$ cat src/rtl/mdu_pkg.sv
// Shared definitions for the HI/LO multiply/divide unit: operation encodings,
// FSM state encoding, default sizing and small op-decode helpers.
package mdu_pkg;

    // Default operand width; HI and LO are each this wide.
    localparam int MDU_WIDTH = 32;
    // Default iteration-counter width; 2**MDU_CNT_W must exceed MDU_WIDTH.
    localparam int MDU_CNT_W = 6;

    typedef enum logic [1:0] {
        OP_MULT  = 2'b00,
        OP_MULTU = 2'b01,
        OP_DIV   = 2'b10,
        OP_DIVU  = 2'b11
    } mdu_op_e;

    typedef enum logic [1:0] {
        IDLE = 2'd0,
        RUN  = 2'd1,
        FIX  = 2'd2
    } mdu_state_e;

    // Bit 1 of the op code separates divides from multiplies.
    function automatic logic op_is_div(input logic [1:0] op);
        return op[1];
    endfunction

    // Bit 0 clear marks the signed variants (MULT, DIV).
    function automatic logic op_is_signed(input logic [1:0] op);
        return ~op[0];
    endfunction

endpackage

$ cat src/rtl/mdu_iter_step.sv
// One iteration of the multiply/divide datapath, purely combinational.
//   Multiply: radix-2 shift-add. acc = {partial product, remaining multiplier};
//             add the multiplicand into the upper half when the multiplier LSB
//             is set, then shift the whole accumulator right by one.
//   Divide:   restoring shift-subtract. acc = {partial remainder, dividend/quotient};
//             shift left by one, trial-subtract the divisor from the upper half
//             and shift the resulting quotient bit in at the bottom.
module mdu_iter_step
    import mdu_pkg::*;
#(
    parameter int WIDTH = MDU_WIDTH
) (
    input  logic                 is_div_i,
    input  logic [2*WIDTH-1:0]   acc_i,
    input  logic [WIDTH-1:0]     opnd_i,
    output logic [2*WIDTH-1:0]   acc_o
);

    logic [WIDTH:0] add_sum;
    logic [WIDTH:0] trial;
    logic [WIDTH:0] diff;

    // Compute both candidate next accumulators and select by operation class.
    always_comb begin
        // NOTE: every variable written here gets a value before any branch, so no latch is inferred.
        acc_o   = acc_i;
        add_sum = {1'b0, acc_i[2*WIDTH-1:WIDTH]} + (acc_i[0] ? {1'b0, opnd_i} : {(WIDTH+1){1'b0}});
        trial   = {acc_i[2*WIDTH-1:WIDTH], acc_i[WIDTH-1]};
        diff    = trial - {1'b0, opnd_i};

        if (is_div_i) begin
            if (!diff[WIDTH]) begin
                // Trial remainder covers the divisor: keep the difference, quotient bit 1.
                acc_o = {diff[WIDTH-1:0], acc_i[WIDTH-2:0], 1'b1};
            end else begin
                // Borrow: restore the shifted remainder, quotient bit 0.
                acc_o = {trial[WIDTH-1:0], acc_i[WIDTH-2:0], 1'b0};
            end
        end else begin
            acc_o = {add_sum, acc_i[WIDTH-1:1]};
        end
    end

endmodule

$ cat src/rtl/mult_div_unit.sv
// Iterative HI/LO multiply/divide unit (MULT, MULTU, DIV, DIVU, MTHI, MTLO).
// Operations work on operand magnitudes; signs are recorded at launch and
// applied in the FIX state. Results land in HI/LO WIDTH+1 cycles after the
// accepting edge, together with a one-cycle done pulse.
// Optional build macro MDU_FAST_MULT_EN: multiplies are computed in a single
// cycle with a wide combinational multiplier and skip the RUN state; divides
// are unaffected. Without the macro only the iterative datapath exists.
module mult_div_unit
    import mdu_pkg::*;
#(
    parameter int WIDTH = MDU_WIDTH,
    parameter int CNT_W = MDU_CNT_W
) (
    input  logic             clk,
    input  logic             reset,
    input  logic             start,
    input  logic [1:0]       op,
    input  logic [WIDTH-1:0] rs_data,
    input  logic [WIDTH-1:0] rt_data,
    input  logic             mthi,
    input  logic             mtlo,
    output logic [WIDTH-1:0] hi,
    output logic [WIDTH-1:0] lo,
    output logic             busy,
    output logic             done
);

    localparam logic [CNT_W-1:0] LAST_ITER = CNT_W'(WIDTH - 1);

    mdu_state_e           state_q;
    logic [CNT_W-1:0]     cnt_q;
    logic [2*WIDTH-1:0]   acc_q;
    logic [WIDTH-1:0]     opnd_q;
    logic                 is_div_q;
    logic                 neg_lo_q;      // negate product / quotient
    logic                 neg_hi_q;      // negate remainder
    logic                 div_zero_q;
    logic [WIDTH-1:0]     raw_a_q;       // untouched dividend for divide-by-zero
    logic [WIDTH-1:0]     hi_q;
    logic [WIDTH-1:0]     lo_q;
    logic                 busy_q;
    logic                 done_q;

    logic                 a_neg_d;
    logic                 b_neg_d;
    logic [WIDTH-1:0]     abs_a_d;
    logic [WIDTH-1:0]     abs_b_d;
    logic [2*WIDTH-1:0]   acc_step_d;
    logic [WIDTH-1:0]     hi_res_d;
    logic [WIDTH-1:0]     lo_res_d;
`ifdef MDU_FAST_MULT_EN
    logic [2*WIDTH-1:0]   fast_prod_d;
`endif

    assign hi   = hi_q;
    assign lo   = lo_q;
    assign busy = busy_q;
    assign done = done_q;

    // Launch-time operand conditioning: magnitudes for signed ops, raw values otherwise.
    always_comb begin
        a_neg_d = op_is_signed(op) & rs_data[WIDTH-1];
        b_neg_d = op_is_signed(op) & rt_data[WIDTH-1];
        abs_a_d = a_neg_d ? -rs_data : rs_data;
        abs_b_d = b_neg_d ? -rt_data : rt_data;
    end

`ifdef MDU_FAST_MULT_EN
    // Single-cycle magnitude product used only by the fast multiply path.
    always_comb begin
        fast_prod_d = {{WIDTH{1'b0}}, abs_a_d} * {{WIDTH{1'b0}}, abs_b_d};
    end
`endif

    mdu_iter_step #(
        .WIDTH    (WIDTH)
    ) u_step (
        .is_div_i (is_div_q),
        .acc_i    (acc_q),
        .opnd_i   (opnd_q),
        .acc_o    (acc_step_d)
    );

    // Sign correction and divide-by-zero override of the finished accumulator.
    always_comb begin
        hi_res_d = acc_q[2*WIDTH-1:WIDTH];
        lo_res_d = acc_q[WIDTH-1:0];
        if (is_div_q) begin
            if (div_zero_q) begin
                hi_res_d = raw_a_q;
                lo_res_d = '1;
            end else begin
                hi_res_d = neg_hi_q ? -acc_q[2*WIDTH-1:WIDTH] : acc_q[2*WIDTH-1:WIDTH];
                lo_res_d = neg_lo_q ? -acc_q[WIDTH-1:0]       : acc_q[WIDTH-1:0];
            end
        end else if (neg_lo_q) begin
            {hi_res_d, lo_res_d} = -acc_q;
        end
    end

    // Control FSM with counter, datapath registers and architectural HI/LO.
    always_ff @(posedge clk or negedge reset) begin
        if (!reset) begin
            // NOTE: datapath registers are cleared as well as control, so an aborted operation leaves nothing behind.
            state_q    <= IDLE;
            cnt_q      <= '0;
            acc_q      <= '0;
            opnd_q     <= '0;
            is_div_q   <= 1'b0;
            neg_lo_q   <= 1'b0;
            neg_hi_q   <= 1'b0;
            div_zero_q <= 1'b0;
            raw_a_q    <= '0;
            hi_q       <= '0;
            lo_q       <= '0;
            busy_q     <= 1'b0;
            done_q     <= 1'b0;
        end else begin
            // NOTE: non-blocking assignments so every register samples pre-edge values.
            done_q <= 1'b0;
            case (state_q)
                IDLE: begin
                    if (start) begin
                        is_div_q   <= op_is_div(op);
                        neg_lo_q   <= a_neg_d ^ b_neg_d;
                        neg_hi_q   <= a_neg_d;
                        div_zero_q <= op_is_div(op) && (rt_data == '0);
                        raw_a_q    <= rs_data;
                        opnd_q     <= abs_b_d;
                        cnt_q      <= '0;
                        busy_q     <= 1'b1;
`ifdef MDU_FAST_MULT_EN
                        if (!op_is_div(op)) begin
                            acc_q   <= fast_prod_d;
                            state_q <= FIX;
                        end else begin
                            acc_q   <= {{WIDTH{1'b0}}, abs_a_d};
                            state_q <= RUN;
                        end
`else
                        acc_q   <= {{WIDTH{1'b0}}, abs_a_d};
                        state_q <= RUN;
`endif
                    end else begin
                        if (mthi) begin
                            hi_q <= rs_data;
                        end
                        if (mtlo) begin
                            lo_q <= rs_data;
                        end
                    end
                end
                RUN: begin
                    acc_q <= acc_step_d;
                    cnt_q <= cnt_q + 1'b1;
                    if (cnt_q == LAST_ITER) begin
                        state_q <= FIX;
                    end
                end
                FIX: begin
                    hi_q    <= hi_res_d;
                    lo_q    <= lo_res_d;
                    done_q  <= 1'b1;
                    busy_q  <= 1'b0;
                    state_q <= IDLE;
                end
                default: begin
                    state_q <= IDLE;
                    busy_q  <= 1'b0;
                end
            endcase
        end
    end

endmodule
$ cat config.mk
export PLATFORM = ihp-sg13g2
export DESIGN_NAME = mult_div_unit
export DESIGN_NICKNAME = d
export VERILOG_FILES = /design/src/rtl/mdu_pkg.sv /design/src/rtl/mdu_iter_step.sv /design/src/rtl/mult_div_unit.sv
export SDC_FILE = /design/constraint.sdc
export NUM_CORES = 1
export LEC_CHECK = 0
export BUFFER_PORTS_ARGS = -buffer_cell sg13g2_buf_4
export CAP_MARGIN = 20
export CORE_ASPECT_RATIO = 0.5
export CORE_MARGIN = 18
export CORE_UTILIZATION = 63
export CTS_CLUSTER_SIZE = 8
export DETAILED_ROUTE_END_ITERATION = 7
export HOLD_SLACK_MARGIN = 0.05
export PLACE_DENSITY = 0.81
export SLEW_MARGIN = 20
export SYNTH_ARGS = -nofsm -noshare
export SYNTH_HDL_FRONTEND = slang
export SYNTH_SLANG_ARGS = --single-unit
$ cat constraint.sdc
create_clock -name clk -period 2.5 [get_ports clk]
set_clock_uncertainty 0.05 [all_clocks]
set_input_delay 0.125 -clock clk [delete_from_list [all_inputs] [get_ports clk]]
set_output_delay 0.125 -clock clk [all_outputs]
set_load 0.005 [all_outputs]
After elaboration in Yosys (flattened, before gate mapping)

Cells that the tools add are included.

Register bits: 206
Bits of input ports: 71
Output and inout bits: 66
Word-level logic and storage cells: 74

Add/subtract/negate cells: 8
Eq/ne operators: 8
Multiplexer cells: 29
Bitwise operators: 5
Reductions and logical operators: 11

Operators with widths:

| kind                                                                  | number |
|---|---|
| 32-bit 2-to-1 mux                                                     | 15 |
| 64-bit 2-to-1 mux                                                     | 3 |
| 32-bit negation                                                       | 4 |
| 32-bit case mux with 2 select lines                                   | 2 |
| 64-bit case mux with 2 select lines                                   | 1 |
| 64-bit negation                                                       | 1 |
| 32-bit by 33-bit adder with 33-bit output                             | 1 |
| 33-bit by 32-bit subtractor with 33-bit output                        | 1 |
| 32-bit logical NOT                                                    | 1 |
| 6-bit case mux with 2 select lines                                    | 1 |
| 2-bit inequality test, second input constant                          | 5 |
| 2-bit AND reduction                                                   | 4 |
| 6-bit by 1-bit adder with 6-bit output, second input constant         | 1 |
| 6-bit by 5-bit equality test with 1-bit output, second input constant | 1 |
| 6-bit 2-to-1 mux                                                      | 1 |
| 3-bit AND reduction                                                   | 2 |
| 2-bit 2-to-1 mux                                                      | 2 |
| 2-bit case mux with 2 select lines                                    | 1 |
| 2-bit nonzero test                                                    | 2 |
| 1-bit AND                                                             | 2 |
| 2-bit by 1-bit equality test with 1-bit output, second input constant | 1 |
| 2-bit equality test, second input constant                            | 1 |
| 2-bit logical NOT                                                     | 1 |
| 1-bit 2-to-1 mux                                                      | 2 |
| 4 further kinds                                                       | 5 |

Depth between registers and ports, before layout

Gate-level depths: netlist of run 1.

Depth after elaboration: 5
Depth in mapped cells: 19
Mapped depth without buffers: 12

Cells and area by module

A second synthesis of run 1 with hierarchy kept.

Cells, all modules: 2512
Area, all modules: 33184.4 um2

By module, submodules not included:

| module        | times used | cells each | area each (um2) |
|---|---|---|---|
| mult_div_unit | 1          | 1546       | 23236.7 |
| mdu_iter_step | 1          | 966        | 9947.7 |

Least setup slack after synthesis of run 1

OpenSTA, ideal clock, no wires.

Path kind: flip-flop to flip-flop
Start point: register opnd_q[15]
End point: register acc_q[38]
Setup time: 0.128 ns
Arrival: 2.094 ns
Slack: 0.227 ns
Stages on the path, launching flop included: 17
Buffers on the path: 4
Path through: dfrbpq_1 -> buf_8 -> inv_1 -> a221oi_1 -> a221oi_1 -> or4_1 -> a221oi_1 -> or3_1 -> buf_8 -> a21o_1 -> buf_4 -> a221oi_1 -> nor4_2 -> buf_8 -> nand3b_1 -> xnor2_1 -> o21ai_1

Longest elaborated chain between the ends: 4

RTL lines:

| what                                           | RTL line             | source |
|---|---|---|
| start, declared                                | mult_div_unit.sv:33  | `logic [WIDTH-1:0] opnd_q;` |
| start signal, assigned                         | mult_div_unit.sv:129 | `opnd_q <= abs_b_d;` |
| 33-bit by 32-bit subtractor with 33-bit output | mdu_iter_step.sv:29  | `diff = trial - {1'b0, opnd_i};` |
| 64-bit 2-to-1 mux                              | mdu_iter_step.sv:32  | `if (!diff[WIDTH]) begin` |
| 64-bit 2-to-1 mux                              | mdu_iter_step.sv:31  | `if (is_div_i) begin` |
| 64-bit case mux with 2 select lines            | mult_div_unit.sv:121 | `case (state_q)` |
| end signal, assigned                           | mult_div_unit.sv:141 | `acc_q <= {{WIDTH{1'b0}}, abs_a_d};` |
| end signal, assigned                           | mult_div_unit.sv:154 | `acc_q <= acc_step_d;` |
| end, declared                                  | mult_div_unit.sv:32  | `logic [2*WIDTH-1:0] acc_q;` |

Every way passes these cells.
A chain may end at the register's enable or synchronous reset.

Final worst setup path of run 1

Start point: register acc_q[43]
End point: register acc_q[53]

Longest elaborated chain between the ends: 4
Elaborated cells between the ends (all ways): 5
Classes of those cells: 2 x add/sub; 3 x mux

RTL lines:

| what                                           | RTL line |
|---|---|
| 33-bit by 32-bit subtractor with 33-bit output | mdu_iter_step.sv:29 |
| 64-bit 2-to-1 mux                              | mdu_iter_step.sv:32 |
| 64-bit 2-to-1 mux (*)                          | mdu_iter_step.sv:31 |
| 64-bit case mux with 2 select lines (*)        | mult_div_unit.sv:121 |

Mark *: on every way between the ends. The rest lies on a longest branch, timed or not.

==> results.txt, run 1 <==
----------------------------------------------------
[Critical path]
  Type of origin of the critical path ... flop
  Arrival time at the worst endpoint ... 2.68 ns
  Worst setup path class ... reg -> reg
  Worst setup EP type ... flop
  Worst endpoint required time ... 2.60 ns
  Highest net fanout along the worst path ... 5

[Timing]
  Relative max-transition margin ... 72.6%
  Final critical-path required period ... 2.59 ns
  Fmax ... 387 MHz
  Number of hold violations in the final report ... 0
  Fin. max-slew vios ... 0
  Setup Total Neg Slack ... -0.516 ns
  Part of the cycle the worst path needs ... 103%
  Unrepaired setup endpoints after global routing ... true
  Slew @ Worst Pin ... 0.687 ns
  Final setup slack of the worst path ... -0.0863 ns
  Final setup violating endpoints ... 20
  Number of max-fanout violations in the final report ... 0
  Final hold slack ... 0.0801 ns

[Synth]
  Syn avg cell area ... 12.9 um^2
  Post-synth cell types ... 39
  Yosys warning count ... 1
  Post-synthesis cell area ... 0.0325 mm^2
  Proportion of synthesized chip area in sequential cells ... 31.0%
  Number of standard cells after synthesis ... 2515
  Post-synthesis register bit count ... 206
  Mapped Nets ... 2586

[Detailed routing]
  DRT Wirelength ... 85400 um
  Post-DR vias/cell ... 6.95
  Post-detailed-route wirelength per cell ... 30.0 um
  Number of vias in the routed layout ... 19.8k
  Number of DRC violations after detailed-routing iteration 0 ... 1921
  Antenna violation net count after detailed routing ... 0
  Pre-antenna DRT Iters ... 7
  Remaining routing DRC violations ... 0

[Floorplanning]
  Num tapcells ... 0
  X dimension of the die ... 357 um
  Row count ... 42
  Die Outline Area ... 0.0703 mm^2
  CORE AREA ... 0.0509 mm^2
  Starting density of the core ... 63.9%
  Boundary pin count ... 137
  Die Y-Extent ... 197 um

[Pwr]
  Power per cell area ... 597 mW/mm^2
  Worst voltage drop across the vdd grid ... 0.0119 V
  Overall power ... 22.5 mW
  P_leak ... 1090 nW

[Clocking]
  Number of sinks on the clock net ... 206
  Number of buffers created by CTS ... 31
  Count of H-tree levels built during CTS ... 2
  CTS tree ... done
  Clk Latency, worst-skew pair ... 0.26 ns
  Buffers from clock root to sink, at most ... 3
  Clock tree root buffer cell ... buf_16
  CTS clk-pin slew, worst paths ... 0.03 ns

[Global route]
  Via count of the first global-routing pass ... 18.7k
  Antenna violations before repair ... 0
  Global-route wire length before repair ... 129000 um
  Final global-route overflow total ... 0
  Pin count of the biggest net entering global routing ... 9
  Overall routing resource usage ... 15.2%

[Final layout]
  Share of the core filled with cells in the final layout ... 74.1%
  Share of final-layout standard cells stronger than drive strength 1 ... 10.3%
  Sequential Area ... 0.0101 mm^2
  Layout-stage area growth over the synthesis result ... 16.0%
  Post-route cell area ... 0.0377 mm^2
  Final cell count without fillers ... 2846
  Final layout net count ... 2916
  Number of filler instances in the final layout ... 2326
  # diodes ... 0
  Multi-input gate area in the final layout ... 0.0193 mm^2

[Placed design]
  Placed instance count ... 2701
  Last weighted congestion value of the routability-driven placer ... 0.561
  Total half-perimeter wirelength after legalization and detailed placement ... 65800 um
  PortBufs ... 136
  Placed standard-cell area ... 0.0345 mm^2
  Worst slack, placed ... -0.0605 ns

[Min path]
  Hold WC Path Type ... in -> reg

[Status]
  Violations in the final reports ... setup timing
  Result of the run ... complete, but fails checks

[Flow run]
  Number of max-capacitance violations reported ... 0

----------------------------------------------------
## cell usage in the layout, fill, tap and decap left out, types with 27 or more instances in the layout
master         instances
nand4_1               28
a22oi_1              106
buf_2                 30
dlygate4sd3_1         60
nor3_1                46
nor2_1               191
and2_1                56
a221oi_1              53
dfrbpq_1             191
xnor2_1              134
nand2b_1              82
o21ai_1              364
buf_4                148
nand3_1               72
or2_1                 29
inv_1                 65
a21o_1                44
xor2_1                73
buf_1                397
a21oi_1              145
buf_16                33
nor2b_1               27
nand2_1              263
mux2_1                46
## logic make-up after synthesis
logic type,after synthesis,synth area share [%]
AO/OA/AOI/OAI,718,22.0
XOR/XNOR,207,9.24
buffers and inverters,414,10.3
flip-flops,206,31.0
multiplexers,47,2.62
AND/OR/NAND/NOR,923,24.8
## layer usage
metal	up-vias	wire (um)	GRT usage, %	part of all wire [%]
Metal2	9158	39400	36.2	46
Metal1	9388	-	-	-
Metal3	1164	38100	24.9	45
Metal4	62	7260	0.747	8.5
Metal5	-	641	0.214	0.75
## critical path, stage by stage, from the launching register on
cell	delay [ns]
dfrbpq_2	0.19
nor2b_2	0.10
a221oi_1	0.19
a221oi_1	0.11
buf_2	0.11
or4_1	0.21
a221oi_1	0.15
or4_1	0.19
and3_2	0.17
a221oi_1	0.12
buf_1	0.11
or4_1	0.28
buf_8	0.11
o21ai_1	0.10
nand3b_1	0.13
a21o_1	0.14
## report_power, final
group | switching, mW | internal [mW]
Combinational | 6.61 | 5.17
Clock | 1.05 | 1.92
Sequential | 1.11 | 6.66
Total | 8.77 | 13.8
## flip-flops by register name, summed over array words and instances, names as in the netlist, 2 cells and up
| signal | count |
|---|---|
| acc_q | 64 |
| hi | 32 |
| lo | 32 |
| opnd_q | 32 |
| raw_a_q | 32 |
| cnt_q | 6 |
| state_q | 2 |
## Yosys cell counts
library cell | number | area (um^2)
a21o_1 | 45 | 572
a21oi_1 | 148 | 1340
a21oi_2 | 2 | 29.0
a221oi_1 | 53 | 769
a22oi_1 | 106 | 1150
and2_1 | 56 | 508
and3_1 | 15 | 191
and4_1 | 4 | 58.1
buf_1 | 259 | 1880
buf_16 | 1 | 45.4
buf_2 | 56 | 508
buf_4 | 18 | 261
buf_8 | 11 | 259
dfrbpq_1 | 206 | 10100
inv_1 | 66 | 359
inv_2 | 3 | 21.8
mux2_1 | 47 | 853
nand2_1 | 270 | 1960
nand2_2 | 2 | 21.8
nand2b_1 | 85 | 771
nand2b_2 | 1 | 14.5
nand3_1 | 72 | 653
nand3b_1 | 11 | 140
nand4_1 | 28 | 305
nor2_1 | 194 | 1410
nor2_2 | 2 | 21.8
nor2b_1 | 30 | 272
nor2b_2 | 3 | 38.1
nor3_1 | 50 | 454
nor3_2 | 2 | 32.7
nor4_1 | 25 | 272
nor4_2 | 10 | 218
o21ai_1 | 364 | 3300
or2_1 | 29 | 263
or2_2 | 1 | 10.9
or3_1 | 16 | 203
or4_1 | 17 | 247
xnor2_1 | 134 | 1950
xor2_1 | 73 | 1060
## final timing paths
check | from | end | slack, ns | cells after the start
max reg2reg | acc_q[43]$_DFFE_PN0P_ | acc_q[53]$_DFFE_PN0P_ | -0.09 | 15
min in group asynchronous | reset | acc_q[47]$_DFFE_PN0P_ | 0.19 | 2
max | acc_q[43]$_DFFE_PN0P_ | acc_q[53]$_DFFE_PN0P_ | -0.09 | 15
min reg2reg | busy$_DFFE_PN0P_ | busy$_DFFE_PN0P_ | 0.24 | 2
max in group asynchronous | reset | acc_q[25]$_DFFE_PN0P_ | 1.47 | 4
min | rt_data[15] | opnd_q[15]$_DFFE_PN0P_ | 0.08 | 3
## timing repair
item / 4_1_cts / 5_1_grt
pin swaps: 4 / 52
endpoints found under the hold margin: 76 / 0
setup buffers: 5 / 47
setup endpoints to repair: 5 / 58
gates resized for setup: 1 / 74
hold buffers: 60 / 0
## area by class of cell
cell class	instances	share of cell area (%)
timing repair buffer	642	17.1
sequential	206	26.8
clock buffer	33	3.97
clock inverter	1	0.0192
multi-input combinational	1895	51.1
inverter	69	1.02
Note: power is estimated with default switching activity, not from simulation.
==> run 2, diff against run 1 <==
--- a/config.mk
+++ b/config.mk
@@ -7,13 +7,15 @@
 export LEC_CHECK = 0
 export BUFFER_PORTS_ARGS = -buffer_cell sg13g2_buf_4
 export CAP_MARGIN = 20
+export CELL_PAD_IN_SITES_DETAIL_PLACEMENT = 0
+export CELL_PAD_IN_SITES_GLOBAL_PLACEMENT = 1
 export CORE_ASPECT_RATIO = 0.5
 export CORE_MARGIN = 18
-export CORE_UTILIZATION = 63
+export CORE_UTILIZATION = 48
 export CTS_CLUSTER_SIZE = 8
 export DETAILED_ROUTE_END_ITERATION = 7
 export HOLD_SLACK_MARGIN = 0.05
-export PLACE_DENSITY = 0.81
+export PLACE_DENSITY = 0.8
 export SLEW_MARGIN = 20
 export SYNTH_ARGS = -nofsm -noshare
 export SYNTH_HDL_FRONTEND = slang
==> results.txt, run 2 (same netlist as run 1, synthesis figures left out) <==
----------------------------------------------------
[Status]
  Result of the run ... finished, final reports clean

[Timing]
  Number of max-fanout violations in the final report ... 0 (unchanged)
  Final critical-path required period ... 2.46 ns (-0.123 ns)
  Final setup slack of the worst path ... 0.0362 ns (+0.123 ns)
  Slew @ Worst Pin ... 0.490 ns (-0.197 ns)
  Part of the cycle the worst path needs ... 98.6% (-4.9 points)
  Fin. max-slew vios ... 0 (unchanged)
  Final setup violating endpoints ... 0 (-100%)
  Fmax ... 406 MHz (+5.0%)
  Unrepaired setup endpoints after global routing ... true
  Relative max-transition margin ... 80.5% (+7.8 points)
  Number of hold violations in the final report ... 0 (unchanged)

[Final layout]
  Share of the core filled with cells in the final layout ... 56.7% (-17 points)
  Multi-input gate area in the final layout ... 0.0192 mm^2 (-0.29%)
  Final layout net count ... 2934 (+0.62%)
  Sequential Area ... 0.0101 mm^2 (about the same)
  Number of filler instances in the final layout ... 3783 (+63%)
  Most common library cell in the layout ignoring fill and taps ... buf_1
  Max FFs per register ... 64 (unchanged)
  Layout-stage area growth over the synthesis result ... 16.4%
  Most used cells in the layout excluding fill and tap cells ... buf_1, o21ai_1, nand2_1
  Register with the most flip-flops ... acc_q
  # diodes ... 0 (unchanged)
  Share of final-layout standard cells stronger than drive strength 1 ... 9.99% (-0.31 points)

[Floorplanning]
  X dimension of the die ... 404 um (+13%)
  Starting density of the core ... 48.7% (-15 points)
  Num tapcells ... 0 (unchanged)
  Boundary pin count ... 137 (unchanged)
  Die Outline Area ... 0.0889 mm^2 (+27%)
  CORE AREA ... 0.0667 mm^2 (+31%)
  Row count ... 48 (+14%)
  Die Y-Extent ... 220 um (+12%)

[Critical path]
  Worst setup path class ... reg -> reg
  Worst setup EP type ... flop
  Type of origin of the critical path ... flop
  Highest net fanout along the worst path ... 8 (+3)
  Worst reg-to-reg path cell count ... 13 (-2)
  Arrival time at the worst endpoint ... 2.53 ns (-0.15 ns)
  Worst endpoint required time ... 2.57 ns (-0.03 ns)

[Clocking]
  Number of sinks on the clock net ... 206 (unchanged)
  CTS clk-pin slew, worst paths ... 0.03 ns (about the same)
  Count of H-tree levels built during CTS ... 2 (unchanged)
  Clk Latency, worst-skew pair ... 0.26 ns (about the same)
  Buffers from clock root to sink, at most ... 3 (unchanged)
  CTS tree ... done
  Clock tree root buffer cell ... buf_16
  Number of buffers created by CTS ... 31 (unchanged)

[Pwr]
  Worst voltage drop across the vdd grid ... 0.0304 V (+160%)
  Power per cell area ... 592 mW/mm^2 (-0.89%)
  P_leak ... 2020 nW (+86%)

[Detailed routing]
  DRT Wirelength ... 88400 um (+3.6%)
  Remaining routing DRC violations ... 0 (unchanged)
  Post-DR vias/cell ... 6.67 (-4.0%)
  Number of vias in the routed layout ... 19.1k (-3.4%)
  Antenna violation net count after detailed routing ... 0 (unchanged)
  Pre-antenna DRT Iters ... 5 (-2)
  Number of DRC violations after detailed-routing iteration 0 ... 1382 (-28%)
  Post-detailed-route wirelength per cell ... 30.9 um (+2.9%)

[Flow run]
  Number of max-capacitance violations reported ... 0 (unchanged)

[Global route]
  Via count of the first global-routing pass ... 18.6k (-0.60%)
  Overall routing resource usage ... 12.5% (-2.8 points)
  Global-route wire length before repair ... 131000 um (+1.9%)
  Pin count of the biggest net entering global routing ... 9 (unchanged)
  Final global-route overflow total ... 0 (unchanged)
  Antenna violations before repair ... 0 (unchanged)

[Min path]
  Cells on Worst Hold Path ... 3 (unchanged)
  Hold WC Path Type ... in -> reg

[Placed design]
  Total half-perimeter wirelength after legalization and detailed placement ... 70400 um (+7.0%)
  Worst slack, placed ... -0.0797 ns (-0.0191 ns)
  Last weighted congestion value of the routability-driven placer ... 0.530 (-5.6%)
  PortBufs ... 136 (unchanged)

----------------------------------------------------
## run 2: cell types whose count changed in the layout (fill, tap and decap cells not counted), sizes merged
cell	before	now
buf	615	632
dlygate4sd2	0	3
dlygate4sd3	60	58
## run 2: per-stage QoR
step / setup TNS (ns) / hold WS (ns) / instance area [um^2] / total power, mW / cells
6_report: 0 / 0.105 / 37800 / 22.4 / 2864
3_3_place_gp: -0.102 / 0.227 / 34800 / 18.5 / 2723
5_1_grt: -1.46 / 0.0837 / 37800 / 23.7 / 2864
3_5_place_dp: -0.120 / 0.232 / 34800 / 18.7 / 2723
4_1_cts: 0 / 0.0636 / 37300 / 21.7 / 2818
2_1_floorplan: 0 / 0.171 / 32500 / 15.5 / 2515
## run 2: critical path: stages (launching register included)
cell	delay [ns]
dfrbpq_1	0.26
xor2_1	0.13
a21oi_1	0.08
nand3_1	0.18
nor3_1	0.17
a221oi_1	0.16
or4_1	0.29
and3_2	0.13
a221oi_1	0.24
or4_1	0.24
buf_8	0.13
nor2_2	0.04
xnor2_1	0.10
o21ai_1	0.12
## run 2: final timing paths
check,startpoint,to,slack [ns]
max in group asynchronous,reset,raw_a_q[6]$_DFFE_PN0P_,1.52
min reg2reg,busy$_DFFE_PN0P_,busy$_DFFE_PN0P_,0.24
min in group asynchronous,reset,acc_q[47]$_DFFE_PN0P_,0.21
min,op[0],neg_lo_q$_DFFE_PN0P_,0.11
max,acc_q[41]$_DFFE_PN0P_,acc_q[43]$_DFFE_PN0P_,0.04
max reg2reg,acc_q[41]$_DFFE_PN0P_,acc_q[43]$_DFFE_PN0P_,0.04
## run 2: where the power goes
part,internal (mW),switching (mW)
registers,6.65,1.10
clock network,1.92,1.07
logic,5.15,6.50
## run 2: cell type report
class                      count  share of cell area, %
clock buffer                  33                   3.96
clock inverter                 1                 0.0192
inverter                      69                   1.01
multi-input combinational   1895                   50.7
sequential                   206                   26.7
timing repair buffer         660                   17.5
## run 2: timing repair
item	in CTS	in global routing
hold buffers	61	0
setup endpoints to repair	0	53
setup buffers	0	49
resized for setup	0	54
endpoints found under the hold margin	85	0
## run 2: routing by layer
layer   track usage, %  routed length, um  vias up
Metal3            21.6              41800      712
Metal1               -                  -     9434
Metal2            28.7              41800     8921
Metal4           0.212               4590       28
Metal5          0.0416                233        -
